[src/rtl/fetch_pkg.sv]
// Shared types and constants for the instruction fetch slice.
// Provides the 32-bit word type, PC step/alignment constants and the
// {pc, instr} packet handed from fetch to decode.
package fetch_pkg;

  localparam int unsigned XLEN = 32;

  typedef logic [XLEN-1:0] word_t;

  localparam word_t PC_STEP         = 32'd4;
  localparam word_t INSTR_NOP       = 32'h0000_0013;
  localparam word_t WORD_ALIGN_MASK = 32'hFFFF_FFFC;

  typedef struct packed {
    word_t pc;
    word_t instr;
  } fetch_packet_t;

endpackage

[src/rtl/fetch_skid_buffer.sv]
// One-entry holding register for a stalled fetch packet.
// Ports:
//   clk_i, rst_i   clock, asynchronous active-high reset
//   flush_i        discard any held entry (highest priority)
//   load_i/data_i  capture a packet that decode could not accept
//   drain_i        held entry is consumed this cycle
//   valid_o/data_o held entry
module fetch_skid_buffer
  import fetch_pkg::*;
#(
  parameter type T = fetch_packet_t
) (
  input  logic clk_i,
  input  logic rst_i,
  input  logic flush_i,
  input  logic load_i,
  input  T     data_i,
  input  logic drain_i,
  output logic valid_o,
  output T     data_o
);

  logic valid_q, valid_d;
  T     data_q, data_d;

  // Next entry: flush beats load, load beats drain (load only occurs when empty).
  always_comb begin
    valid_d = valid_q;
    data_d  = data_q;
    if (flush_i) begin
      valid_d = 1'b0;
    end else if (load_i) begin
      valid_d = 1'b1;
      data_d  = data_i;
    end else if (drain_i) begin
      valid_d = 1'b0;
    end
  end

  // Entry register.
  always_ff @(posedge clk_i or posedge rst_i) begin
    if (rst_i) begin
      valid_q <= 1'b0;
      data_q  <= '0;
    end else begin
      valid_q <= valid_d;
      data_q  <= data_d;
    end
  end

  assign valid_o = valid_q;
  assign data_o  = data_q;

endmodule

[src/rtl/instr_fetch.sv]
// Instruction fetch: drives the ROM address, pairs returned words with their
// PC, and streams {pc, instr} packets to decode over valid/ready. Stalls are
// absorbed by a one-entry skid buffer; redirects flush everything in flight.
// Ports:
//   clock, reset              clock, asynchronous active-high reset
//   rom_addr / rom_r_data     ROM request (word aligned) / data one cycle later
//   redirect_valid/_pc        restart fetch at a new address
//   out_valid/out_ready       packet handshake towards decode
//   out_pc/out_instr          presented packet (zero when out_valid=0)
module instr_fetch
  import fetch_pkg::*;
#(
  parameter logic [XLEN-1:0] RESET_PC = 32'h0000_0000
) (
  input  logic            clock,
  input  logic            reset,
  output logic [XLEN-1:0] rom_addr,
  input  logic [XLEN-1:0] rom_r_data,
  input  logic            redirect_valid,
  input  logic [XLEN-1:0] redirect_pc,
  output logic            out_valid,
  input  logic            out_ready,
  output logic [XLEN-1:0] out_pc,
  output logic [XLEN-1:0] out_instr
);

  word_t         pc_q, pc_d;
  word_t         infl_pc_q, infl_pc_d;
  logic          infl_valid_q, infl_valid_d;
  logic          skid_valid;
  fetch_packet_t skid_pkt;
  fetch_packet_t infl_pkt;
  fetch_packet_t out_pkt;
  logic          issue_en;
  logic          stall_capture;
  logic          skid_drain;

  // The in-flight address pairs with whatever the ROM returns this cycle.
  assign infl_pkt = '{pc: infl_pc_q, instr: rom_r_data};

  // Output select: held packet first, then the live ROM response.
  always_comb begin
    out_valid = 1'b0;
    out_pkt   = '0;
    if (!redirect_valid) begin
      if (skid_valid) begin
        out_valid = 1'b1;
        out_pkt   = skid_pkt;
      end else if (infl_valid_q) begin
        out_valid = 1'b1;
        out_pkt   = infl_pkt;
      end
    end
  end

  assign out_pc    = out_pkt.pc;
  assign out_instr = out_pkt.instr;

  // Issue only when nothing is held and the presented packet is not blocked;
  // this leaves one bubble after every drained stall.
  assign issue_en      = !skid_valid && !(out_valid && !out_ready) && !redirect_valid;
  assign stall_capture = infl_valid_q && !skid_valid && !out_ready && !redirect_valid;
  assign skid_drain    = skid_valid && out_ready;

  fetch_skid_buffer #(
    .T (fetch_packet_t)
  ) u_skid (
    .clk_i   (clock),
    .rst_i   (reset),
    .flush_i (redirect_valid),
    .load_i  (stall_capture),
    .data_i  (infl_pkt),
    .drain_i (skid_drain),
    .valid_o (skid_valid),
    .data_o  (skid_pkt)
  );

  // PC sequencing: redirect wins, otherwise advance on issue (wraps silently).
  always_comb begin
    pc_d         = pc_q;
    infl_valid_d = 1'b0;
    infl_pc_d    = infl_pc_q;
    if (redirect_valid) begin
      pc_d = redirect_pc & WORD_ALIGN_MASK;
    end else if (issue_en) begin
      infl_valid_d = 1'b1;
      infl_pc_d    = pc_q;
      pc_d         = pc_q + PC_STEP;
    end
  end

  // Fetch state registers.
  always_ff @(posedge clock or posedge reset) begin
    if (reset) begin
      pc_q         <= RESET_PC & WORD_ALIGN_MASK;
      infl_valid_q <= 1'b0;
      infl_pc_q    <= '0;
    end else begin
      pc_q         <= pc_d;
      infl_valid_q <= infl_valid_d;
      infl_pc_q    <= infl_pc_d;
    end
  end

  assign rom_addr = pc_q;

endmodule

[config.mk]
export PLATFORM = asap7
export DESIGN_NAME = instr_fetch
export DESIGN_NICKNAME = d
export VERILOG_FILES = /design/src/rtl/fetch_pkg.sv /design/src/rtl/fetch_skid_buffer.sv /design/src/rtl/instr_fetch.sv
export SDC_FILE = /design/constraint.sdc
export NUM_CORES = 1
export LEC_CHECK = 0
export BUFFER_PORTS_ARGS = -buffer_cell BUFx2_ASAP7_75t_R
export CAP_MARGIN = 20
export CELL_PAD_IN_SITES_DETAIL_PLACEMENT = 1
export CELL_PAD_IN_SITES_GLOBAL_PLACEMENT = 2
export CORE_MARGIN = 1
export CORE_UTILIZATION = 40
export CORNER = BC
export CTS_CLUSTER_DIAMETER = 30
export DETAILED_ROUTE_END_ITERATION = 8
export PLACE_DENSITY_LB_ADDON = 0.1
export SYNTH_ARGS = -nofsm -noshare
export SYNTH_HDL_FRONTEND = slang
export SYNTH_SLANG_ARGS = --single-unit
[constraint.sdc]
# times in ps, capacitances in fF
create_clock -name clock -period 450 [get_ports clock]
set_input_delay 45 -clock clock [delete_from_list [all_inputs] [get_ports clock]]
set_output_delay 45 -clock clock [all_outputs]
set_load 3 [all_outputs]
**Word level (Yosys, flattened, before mapping)**

Cells that the tools add are included.

- Bits in registers: 130
- Output and inout bits: 97
- Bits of input ports: 68

- Add/sub/neg operators: 1
- Reduce and logical (&&, ||, !) cells: 15
- Bitwise logic cells: 1
- Mux-type cells: 13

Operator list:

| cell | count |
|---|---|
| $mux W64 | 3 |
| $mux W32 | 2 |
| $add A32 B3 Y32 const B | 1 |
| $mux W1 | 8 |
| $logic_and A1 B1 Y1 | 7 |
| $logic_not A1 Y1 | 4 |
| $reduce_and A2 Y1 | 2 |
| $reduce_bool A3 Y1 | 1 |
| $reduce_bool A2 Y1 | 1 |
| $not A1 Y1 | 1 |

**Longest topological paths before layout**

Gate-level depths: netlist of run 1.

- Word-level depth: 9
- Mapped depth: 8
- Mapped depth without buffers: 6

**Cells and area by module**

Synthesis of run 1 repeated with hierarchy kept, for this count alone.

- Cell total of the unflattened synthesis: 724
- Area total of the unflattened synthesis: 100.150 sq um

By module, submodules not included:

| module | cells an instance | area an instance (sq um) | seq. area each (sq um) | times used |
|---|---|---|---|---|
| instr_fetch | 440 | 57.722 | 23.124 | 1 |
| fetch_skid_buffer | 284 | 42.428 | 24.640 | 1 |

**Worst setup path before layout of run 1**

OpenSTA, ideal clock, no wires.

- Kind: reg2out
- Start: register u_skid.valid_q (netlist: u_skid.valid_o)
- End: output out_pc[10]
- Buffers on the path: 3
- Arrival time: 182.9 ps
- Path slack: 222.1 ps
- Stages on the path, launching flop included: 7
- Data required time: 405.0 ps
- Cells stage by stage: DFFASRHQNx1 -> INVx1 -> OR3x1 -> BUFx2 -> BUFx2 -> BUFx2 -> OAI22x1

- Longest elaborated chain between the ends: 2

RTL lines:

| what | RTL line | text |
|---|---|---|
| start: declaration | fetch_skid_buffer.sv:23 | `logic valid_q, valid_d;` |
| start signal: assignment | fetch_skid_buffer.sv:46 | `valid_q <= valid_d;` |
| $mux W64 | instr_fetch.sv:46 | `if (skid_valid) begin` |
| $mux W64 | instr_fetch.sv:45 | `if (!redirect_valid) begin` |
| end: declaration | instr_fetch.sv:23 | `output logic [XLEN-1:0] out_pc,` |

Every way passes these cells.

**Final worst setup path of run 1**

- Start: register u_skid.valid_q (netlist: u_skid.valid_o)
- End: output out_pc[27]

Same word-level chain as after synthesis.

==> impl_metrics.csv, run 1 <==
group,metric,value,unit
outcome,outcome,"complete, no violations",
clock_network,cts_buffer_depth,2,
placed_design,io_buffers,158,
setup_path,worstPathArrival,279,ps
setup_path,r2r_start,"infl_valid_q$_DFF_PP0_",
clock_network,cts.sinks,124,
pwr,clkPwrFrac,0.334,
placed_design,gp_congestion,0.511,
pwr,peakVddDrop,3.08,mV
timing,fin_crit,324,ps
cells_and_area,n_antenna_cell,0,
global_route,grt_usage,0.100,
timing,finalSetupViolCount,0,
placed_design,placed_area,113,µm²
pwr,p_comb_frac,0.248,
timing,hold_viol,0,
clock_network,cts.reportedPaths.clkPinSlew,11,ps
synthesis,yosys.area_share.simple,0.136,
global_route,grt_pass1_wl,3930,µm
clock_network,cts_buffers,17,
cells_and_area,multiInputGateArea,41.1,µm²
synthesis,synth_compound_area_frac,0.285,
clock_network,cts_resized,0,
route,drc,0,
synthesis,synth_cells,645,
pwr,intPower,946,µW
timing,fin_crit_sh,0.721,
global_route,grt_max_degree,54,
floorplan,rows,57,
timing,finalMaxSlewViolations,0,
setup_path,startpoint_type,"flip-flop",
route,vias,7758,
clock_network,htreeDepth,4,
floorplan,start_util,0.403,
synthesis,yosys.area_share.xor_xnor,0.00700,
floorplan,io_pins,165,
setup_path,worstPathRequired,405,ps
cells_and_area,area_growth,25.5,%
synthesis,syn_avg_cell_area,0.148,µm²
timing,clock_skew,3.74,ps
pwr,p_seq_frac,0.419,
cells_and_area,drive_above_1_share,0.346,
cells_and_area,nNetsFinal,996,
global_route,grt_pass1_vias,7413,
synthesis,ys_ff_latch,124,
synthesis,yosys.area_share.adder,0,
floorplan,die_h,17.5,µm
pwr,switchingPower,445,µW
synthesis,ys_seq_area_frac,0.491,
route,drt-total-wl,2550,µm
route,wl_per_cell,2.42,µm
cells_and_area,fin_area,120,µm²
synthesis,synth_area,95.8,µm²
setup_path,worstPathMaxFanout,46,
setup_path,r2r_slack,155,ps
floorplan,coreArea,238,µm²
timing,tightest_slew,197,ps
clock_network,root_buffer,"BUFx4",
setup_path,end_kind,"output port",
timing,rsz0062_at_grt,"no",
timing,relSlewSlack,0.384,
floorplan,chipWidth,17.5,µm
setup_path,worstRegToRegCells,6,
synthesis,yosysWarnings,1,
clock_network,clk_latency,62,ps
setup_path,crit_type,"flip-flop to output port",
synthesis,netlist-cell-type-count,34,
pwr,power-per-cell-area,11600,nW/µm²
timing,max_freq,3.08,GHz
cells_and_area,num-fill-cells,1638,
timing,fin_setup_tns,0,ps
route,routed_via_density,7.35,
setup_path,r2r_end,"rom_addr[23]$_DFFE_PP0P_",
pwr,p_sw_frac,0.320,
global_route,grt.overflow.total,0,
synthesis,synth_comb_area_leader,"compound AO/OA/AOI/OAI gates",
pwr,p_leak,55.5,nW
placed_design,dp_hpwl,1720,µm
route,detail-route-antenna-nets,0,
route,first_pass_iters,4,
run,max-cap-violations,0,
worst_hold_path,hp-class,"input pin to async pin",
cells_and_area,ff_latch_area,47.0,µm²
clock_network,cts_tree,"done",
floorplan,die-area,305,µm²
route,first_iter_violations,171,
-- state kept, by name, indices dropped and copies added, names as in the netlist --
signal / count
u_skid.data_o: 62
rom_addr: 30
u_skid.valid_o: 1
infl_pc_q: 30
infl_valid_q: 1
-- layout by cell type (no fill, tap or decap), types with 4 or more instances in the layout --
master,netlist,layout
NAND2x1,22,21
INVx1,75,74
OR3x1,27,26
AND2x2,18,18
OR4x1,13,13
AO221x1,8,8
NOR2x1,13,13
BUFx10,0,16
AO32x1,40,40
INVx3,0,5
OAI22x1,31,31
AOI21x1,43,43
BUFx3,4,5
OAI21x1,4,4
AND3x1,37,36
TIEHIx1,1,124
OA21x2,57,57
DFFASRHQNx1,124,124
AO222x2,4,4
OR2x2,5,5
AO21x1,40,40
TIELOx1,1,4
AO22x1,4,4
BUFx2,52,190
-- power by group through the flow --
stage | Clock, mW | Sequential, mW | Combinational [mW]
detailed placement | 0 | 0.590 | 0.338
floorplan | 0 | 0.583 | 0.267
global route | 0.484 | 0.588 | 0.362
global placement | 0 | 0.588 | 0.332
CTS | 0.468 | 0.583 | 0.344
finish | 0.464 | 0.583 | 0.345
-- per-layer routing --
| layer | global-route usage | routed length [µm] |
|---|---|---|
| M2 | 0.228 | 1000 |
| M6 | 0 | 2 |
| M7 | 0 | 0 |
| M5 | 0.0271 | 87 |
| M3 | 0.206 | 1260 |
| M4 | 0.0299 | 195 |
-- cells in the mapped netlist --
| cell | n | area, µm² |
|---|---|---|
| AND4x1 | 3 | 0.306 |
| INVx1 | 75 | 3.28 |
| AO221x1 | 8 | 1.17 |
| XNOR2x1 | 2 | 0.350 |
| AO221x2 | 3 | 0.481 |
| AO32x1 | 40 | 4.67 |
| AND3x1 | 37 | 3.24 |
| XNOR2x2 | 2 | 0.321 |
| OR4x2 | 1 | 0.117 |
| OR3x1 | 27 | 2.36 |
| TIELOx1 | 1 | 0.0437 |
| DFFASRHQNx1 | 124 | 47.0 |
| AO22x1 | 4 | 0.525 |
| BUFx6f | 1 | 0.146 |
| AO222x2 | 4 | 0.700 |
| OR3x2 | 1 | 0.102 |
| OA211x2 | 1 | 0.117 |
| AO21x1 | 40 | 3.50 |
| AOI21x1 | 43 | 5.02 |
| BUFx2 | 52 | 3.79 |
| BUFx3 | 4 | 0.350 |
| OA21x2 | 57 | 5.82 |
| OR2x4 | 1 | 0.117 |
| OAI22x1 | 31 | 4.52 |
| OR4x1 | 13 | 1.33 |
| NAND2x1 | 22 | 1.92 |
| NOR2x1 | 13 | 1.14 |
| AND2x2 | 18 | 1.57 |
| TIEHIx1 | 1 | 0.0437 |
| OR5x1 | 3 | 0.350 |
| OAI21x1 | 4 | 0.467 |
| INVx2 | 2 | 0.117 |
| OR2x2 | 5 | 0.437 |
| AOI211x1 | 2 | 0.350 |
-- what timing repair did --
item | 4_1_cts | 5_1_grt
hold buffers | 23 | 7
setup buffers | 0 | 0
endpoints found under the hold margin | 23 | 7
-- logic make-up after synthesis --
family	count (synthesis)
compound gates	237
xor+xnor	4
buf+inv	134
flops	124
other cells	2
simple gates	144
-- worst max-delay path by stage --
stage,startpoint,endpoint,slack (ps)
2_1_floorplan,reset,infl_pc_q[10]$_DFFE_PP0P_,175
3_3_place_gp,redirect_valid,u_skid.data_o[45]$_DFFE_PP0P_,113
3_5_place_dp,redirect_valid,u_skid.data_o[45]$_DFFE_PP0P_,112
4_1_cts,u_skid.valid_o$_DFFE_PP0P_,out_pc[12],124
5_1_grt,u_skid.valid_o$_DFFE_PP0P_,out_pc[17],115
6_report,u_skid.valid_o$_DFFE_PP0P_,out_pc[27],126
-- worst max-delay path: stages (launching register included) --
cell         delay, ps
DFFASRHQNx1         46
INVx1               13
OR3x2               95
OAI22x1             32
BUFx2               24
-- cell type report --
| cell class | instances | share of cell area |
|---|---|---|
| tap | 114 | 0.0277 |
| clock inverter | 8 | 0.00546 |
| timing repair buffer | 195 | 0.122 |
| multi-input combinational | 385 | 0.342 |
| sequential | 124 | 0.391 |
| tie | 128 | 0.0466 |
| clock buffer | 24 | 0.0375 |
| inverter | 77 | 0.0285 |
-- per-stage QoR --
step	instances	power [mW]	util	hold slack, ps	setup slack [ps]
2_1_floorplan	771	0.849	-	40.6	175
3_5_place_dp	993	0.929	0.475	42.1	112
6_report	1055	1.39	0.506	3.52	126
4_1_cts	1048	1.40	0.504	0.247	124
3_3_place_gp	992	0.920	0.473	41.6	113
5_1_grt	1055	1.43	0.506	0.190	115
Power figures use the tool's default switching activity.
==> run 2: changes to the inputs <==
--- a/config.mk
+++ b/config.mk
@@ -5,12 +5,13 @@
 export SDC_FILE = /design/constraint.sdc
 export NUM_CORES = 1
 export LEC_CHECK = 0
+export ABC_AREA = 1
 export BUFFER_PORTS_ARGS = -buffer_cell BUFx2_ASAP7_75t_R
 export CAP_MARGIN = 20
 export CELL_PAD_IN_SITES_DETAIL_PLACEMENT = 1
 export CELL_PAD_IN_SITES_GLOBAL_PLACEMENT = 2
 export CORE_MARGIN = 1
-export CORE_UTILIZATION = 40
+export CORE_UTILIZATION = 36
 export CORNER = BC
 export CTS_CLUSTER_DIAMETER = 30
 export DETAILED_ROUTE_END_ITERATION = 8
==> constraint.sdc (replaced) <==
# times in ps, capacitances in fF
create_clock -name clock -period 303 [get_ports clock]
set_input_delay 30.3 -clock clock [delete_from_list [all_inputs] [get_ports clock]]
set_output_delay 30.3 -clock clock [all_outputs]
set_load 3 [all_outputs]
==> impl_metrics.csv, run 2 <==
group,metric,value,unit
outcome,outcome,"complete, no violations",
pwr,p_seq_frac,0.369,
setup_path,startpoint_type,"flip-flop",
synthesis,netlist-cell-type-count,30,
timing,tightest_slew,140,ps
synthesis,synth_top_area_frac,0.444,
setup_path,worstPathRequired,273,ps
synthesis,yosysMostFrequentCell,"INVx1",
setup_path,cp.depth,5,
timing,finalMaxSlewViolations,0,
setup_path,crit_type,"flip-flop to output port",
floorplan,io_pins,165,
floorplan,chipWidth,19.1,µm
timing,max_freq,3.48,GHz
global_route,grt_pass1_vias,7854,
placed_design,dp_hpwl,1800,µm
placed_design,io_buffers,158,
timing,clock_skew,4.28,ps
route,first_iter_violations,242,
clock_network,cts.reportedPaths.clkPinSlew,13,ps
route,routed_via_density,6.46,
cells_and_area,largest_reg_flops,62,
setup_path,worstPathArrival,257,ps
floorplan,coreArea,291,µm²
route,first_pass_iters,5,
synthesis,syn_avg_cell_area,0.132,µm²
cells_and_area,area_growth,28.3,%
route,vias,8362,
setup_path,path_cells,"INVx2 -> NOR2x2 -> BUFx6f -> AO32x1 -> BUFx2",
route,wl_m4,167,µm
cells_and_area,layout.cells.most_common,"BUFx2",
pwr,p_leak,64.0,nW
pwr,intPower,1.34,mW
placed_design,gp_congestion,0.539,
cells_and_area,fin_util,0.466,
floorplan,rows,63,
setup_path,cp_num_buf_inv,3,
synthesis,synth_cells,804,
timing,fin_setup_tns,0,ps
clock_network,cts_tree,"done",
route,wl_m2,1130,µm
route,wl_m3,1260,µm
floorplan,start_util,0.364,
route,detail-route-antenna-nets,0,
synthesis,ys.flop_type,"DFFASRHQNx1",
synthesis,synthTopCellsByArea,"DFFASRHQNx1, AO21x1, NOR2x1, AO32x1, INVx1",
setup_path,worstPathMaxFanout,82,
cells_and_area,n_antenna_cell,0,
clock_network,cts_buffers,17,
floorplan,die-area,367,µm²
clock_network,clk_latency,63,ps
route,drc,0,
timing,whs,2.02,ps
synthesis,synth_top_cell_by_area,"DFFASRHQNx1",
clock_network,cts.sinks,124,
clock_network,root_buffer,"BUFx4",
pwr,power-per-cell-area,14900,nW/µm²
floorplan,die_h,19.1,µm
pwr,clkPwrFrac,0.352,
cells_and_area,drive_above_1_share,0.288,
timing,fin_crit,288,ps
global_route,grt_usage,0.0872,
synthesis,synthTopCellsByCount,"INVx1, DFFASRHQNx1, AO21x1",
pwr,peakVddDrop,4.13,mV
pwr,p_comb_frac,0.279,
setup_path,cp_top_family,"buffers and inverters",
worst_hold_path,hp-class,"input pin to async pin",
setup_path,worstRegToRegCells,6,
timing,finalSetupViolCount,0,
cells_and_area,mostFrequentLayoutCells,"BUFx2, INVx1, DFFASRHQNx1, TIEHIx1",
timing,setup_ws,15.4,ps
setup_path,end_kind,"output port",
placed_design,pre_cts_slack,78.4,ps
clock_network,cts_buffer_depth,2,
timing,fin_crit_sh,0.949,
synthesis,ys_ff_latch,124,
route,wl_per_cell,2.03,µm
pwr,p_sw_frac,0.337,
timing,relSlewSlack,0.562,
run,max-cap-violations,0,
setup_path,worst_path_largest_cell_delay,47,ps
synthesis,ys_seq_area_frac,0.444,
route,drt-total-wl,2630,µm
synthesis,yosysWarnings,1,
synthesis,synth_area,106,µm²
global_route,grt_pass1_wl,4090,µm
pwr,total_power,2.02,mW
setup_path,cpMaxStageDelayCell,"DFFASRHQNx1",
cells_and_area,nNetsFinal,1224,
timing,rsz0062_at_grt,"no",
clock_network,htreeDepth,4,
timing,hold_viol,0,
global_route,grt_max_degree,83,
synthesis,postSynth.asyncResetShare,1.00,
global_route,grt.overflow.total,0,
pwr,switchingPower,682,µW
-- run 2: changes by cell type after synthesis, sizes merged, moves of 13 or more --
cell,before,now
AND3,37,62
AO21,40,97
AO32,40,62
AOI21,43,12
AOI22,0,14
INV,77,137
NAND2,22,63
NOR2,13,101
OA21,57,2
OAI21,4,38
OAI22,31,0
OR3,28,0
XOR2,0,13
-- run 2: final timing paths --
kind	startpoint	to	slack, ps
max	u_skid.valid_o$_DFFE_PP0P_	out_pc[23]	15
min	reset	u_skid.data_o[50]$_DFFE_PP0P_	2
max reg2reg	u_skid.valid_o$_DFFE_PP0P_	u_skid.data_o[20]$_DFFE_PP0P_	79
min reg2reg	u_skid.data_o[36]$_DFFE_PP0P_	u_skid.data_o[36]$_DFFE_PP0P_	47
max in group asynchronous	reset	infl_pc_q[29]$_DFFE_PP0P_	214
min in group clock	rom_r_data[18]	u_skid.data_o[18]$_DFFE_PP0P_	3
-- run 2: what timing repair did --
item,CTS,global route
hold buffers,81,12
endpoints found under the hold margin,107,12
resized for setup,0,1
setup endpoints to repair,0,30
setup buffers,0,2
-- run 2: cells by family after synthesis --
kind of cell / count (synthesis) / synth area share
simple gates: 238 / 0.203
compound gates: 227 / 0.227
buf+inv: 200 / 0.105
flops: 124 / 0.444
xor+xnor: 13 / 0.0198
other cells: 2 / 0.000826
-- run 2: worst register-to-register path, stage delays in order, from the launching register on --
cell and delay (ps):
DFFASRHQNx1 47, INVx2 15, NOR2x1 32, AND2x2 30
INVx2 21, BUFx6f 34, AO21x1 30
-- run 2: cell type report --
cell class / instances / area (µm²)
tie cells: 128 / 5.60
flip-flops and latches: 124 / 47.0
repair buffers: 269 / 20.3
inverters: 137 / 6.12
fillers: 2052 / 155
clock inverters: 10 / 0.933
well taps: 126 / 3.67
clock buffers: 22 / 4.42
multi-input cells: 479 / 47.8
-- run 2: power by group through the flow --
stage / Clock [mW] / Sequential, mW / Combinational, mW
floorplan: 0 / 0.747 / 0.445
global placement: 0 / 0.757 / 0.535
detailed placement: 0 / 0.759 / 0.536
CTS: 0.721 / 0.748 / 0.562
global route: 0.743 / 0.754 / 0.598
finish: 0.712 / 0.747 / 0.565
-- run 2: stage by stage --
stage               cell area, µm²  instances
floorplan                      111        930
global placement               123       1167
detailed placement             123       1167
CTS                            135       1280
global route                   136       1295
finish                         136       1295
-- run 2: layer usage --
metal	vias to the layer above	global-route usage	share of wire
M2	4691	0.207	0.43
M3	348	0.174	0.48
M4	86	0.0232	0.063
M6	2	0	0
M7	-	0	0
M1	3233	-	-
M5	2	0.0226	0.027
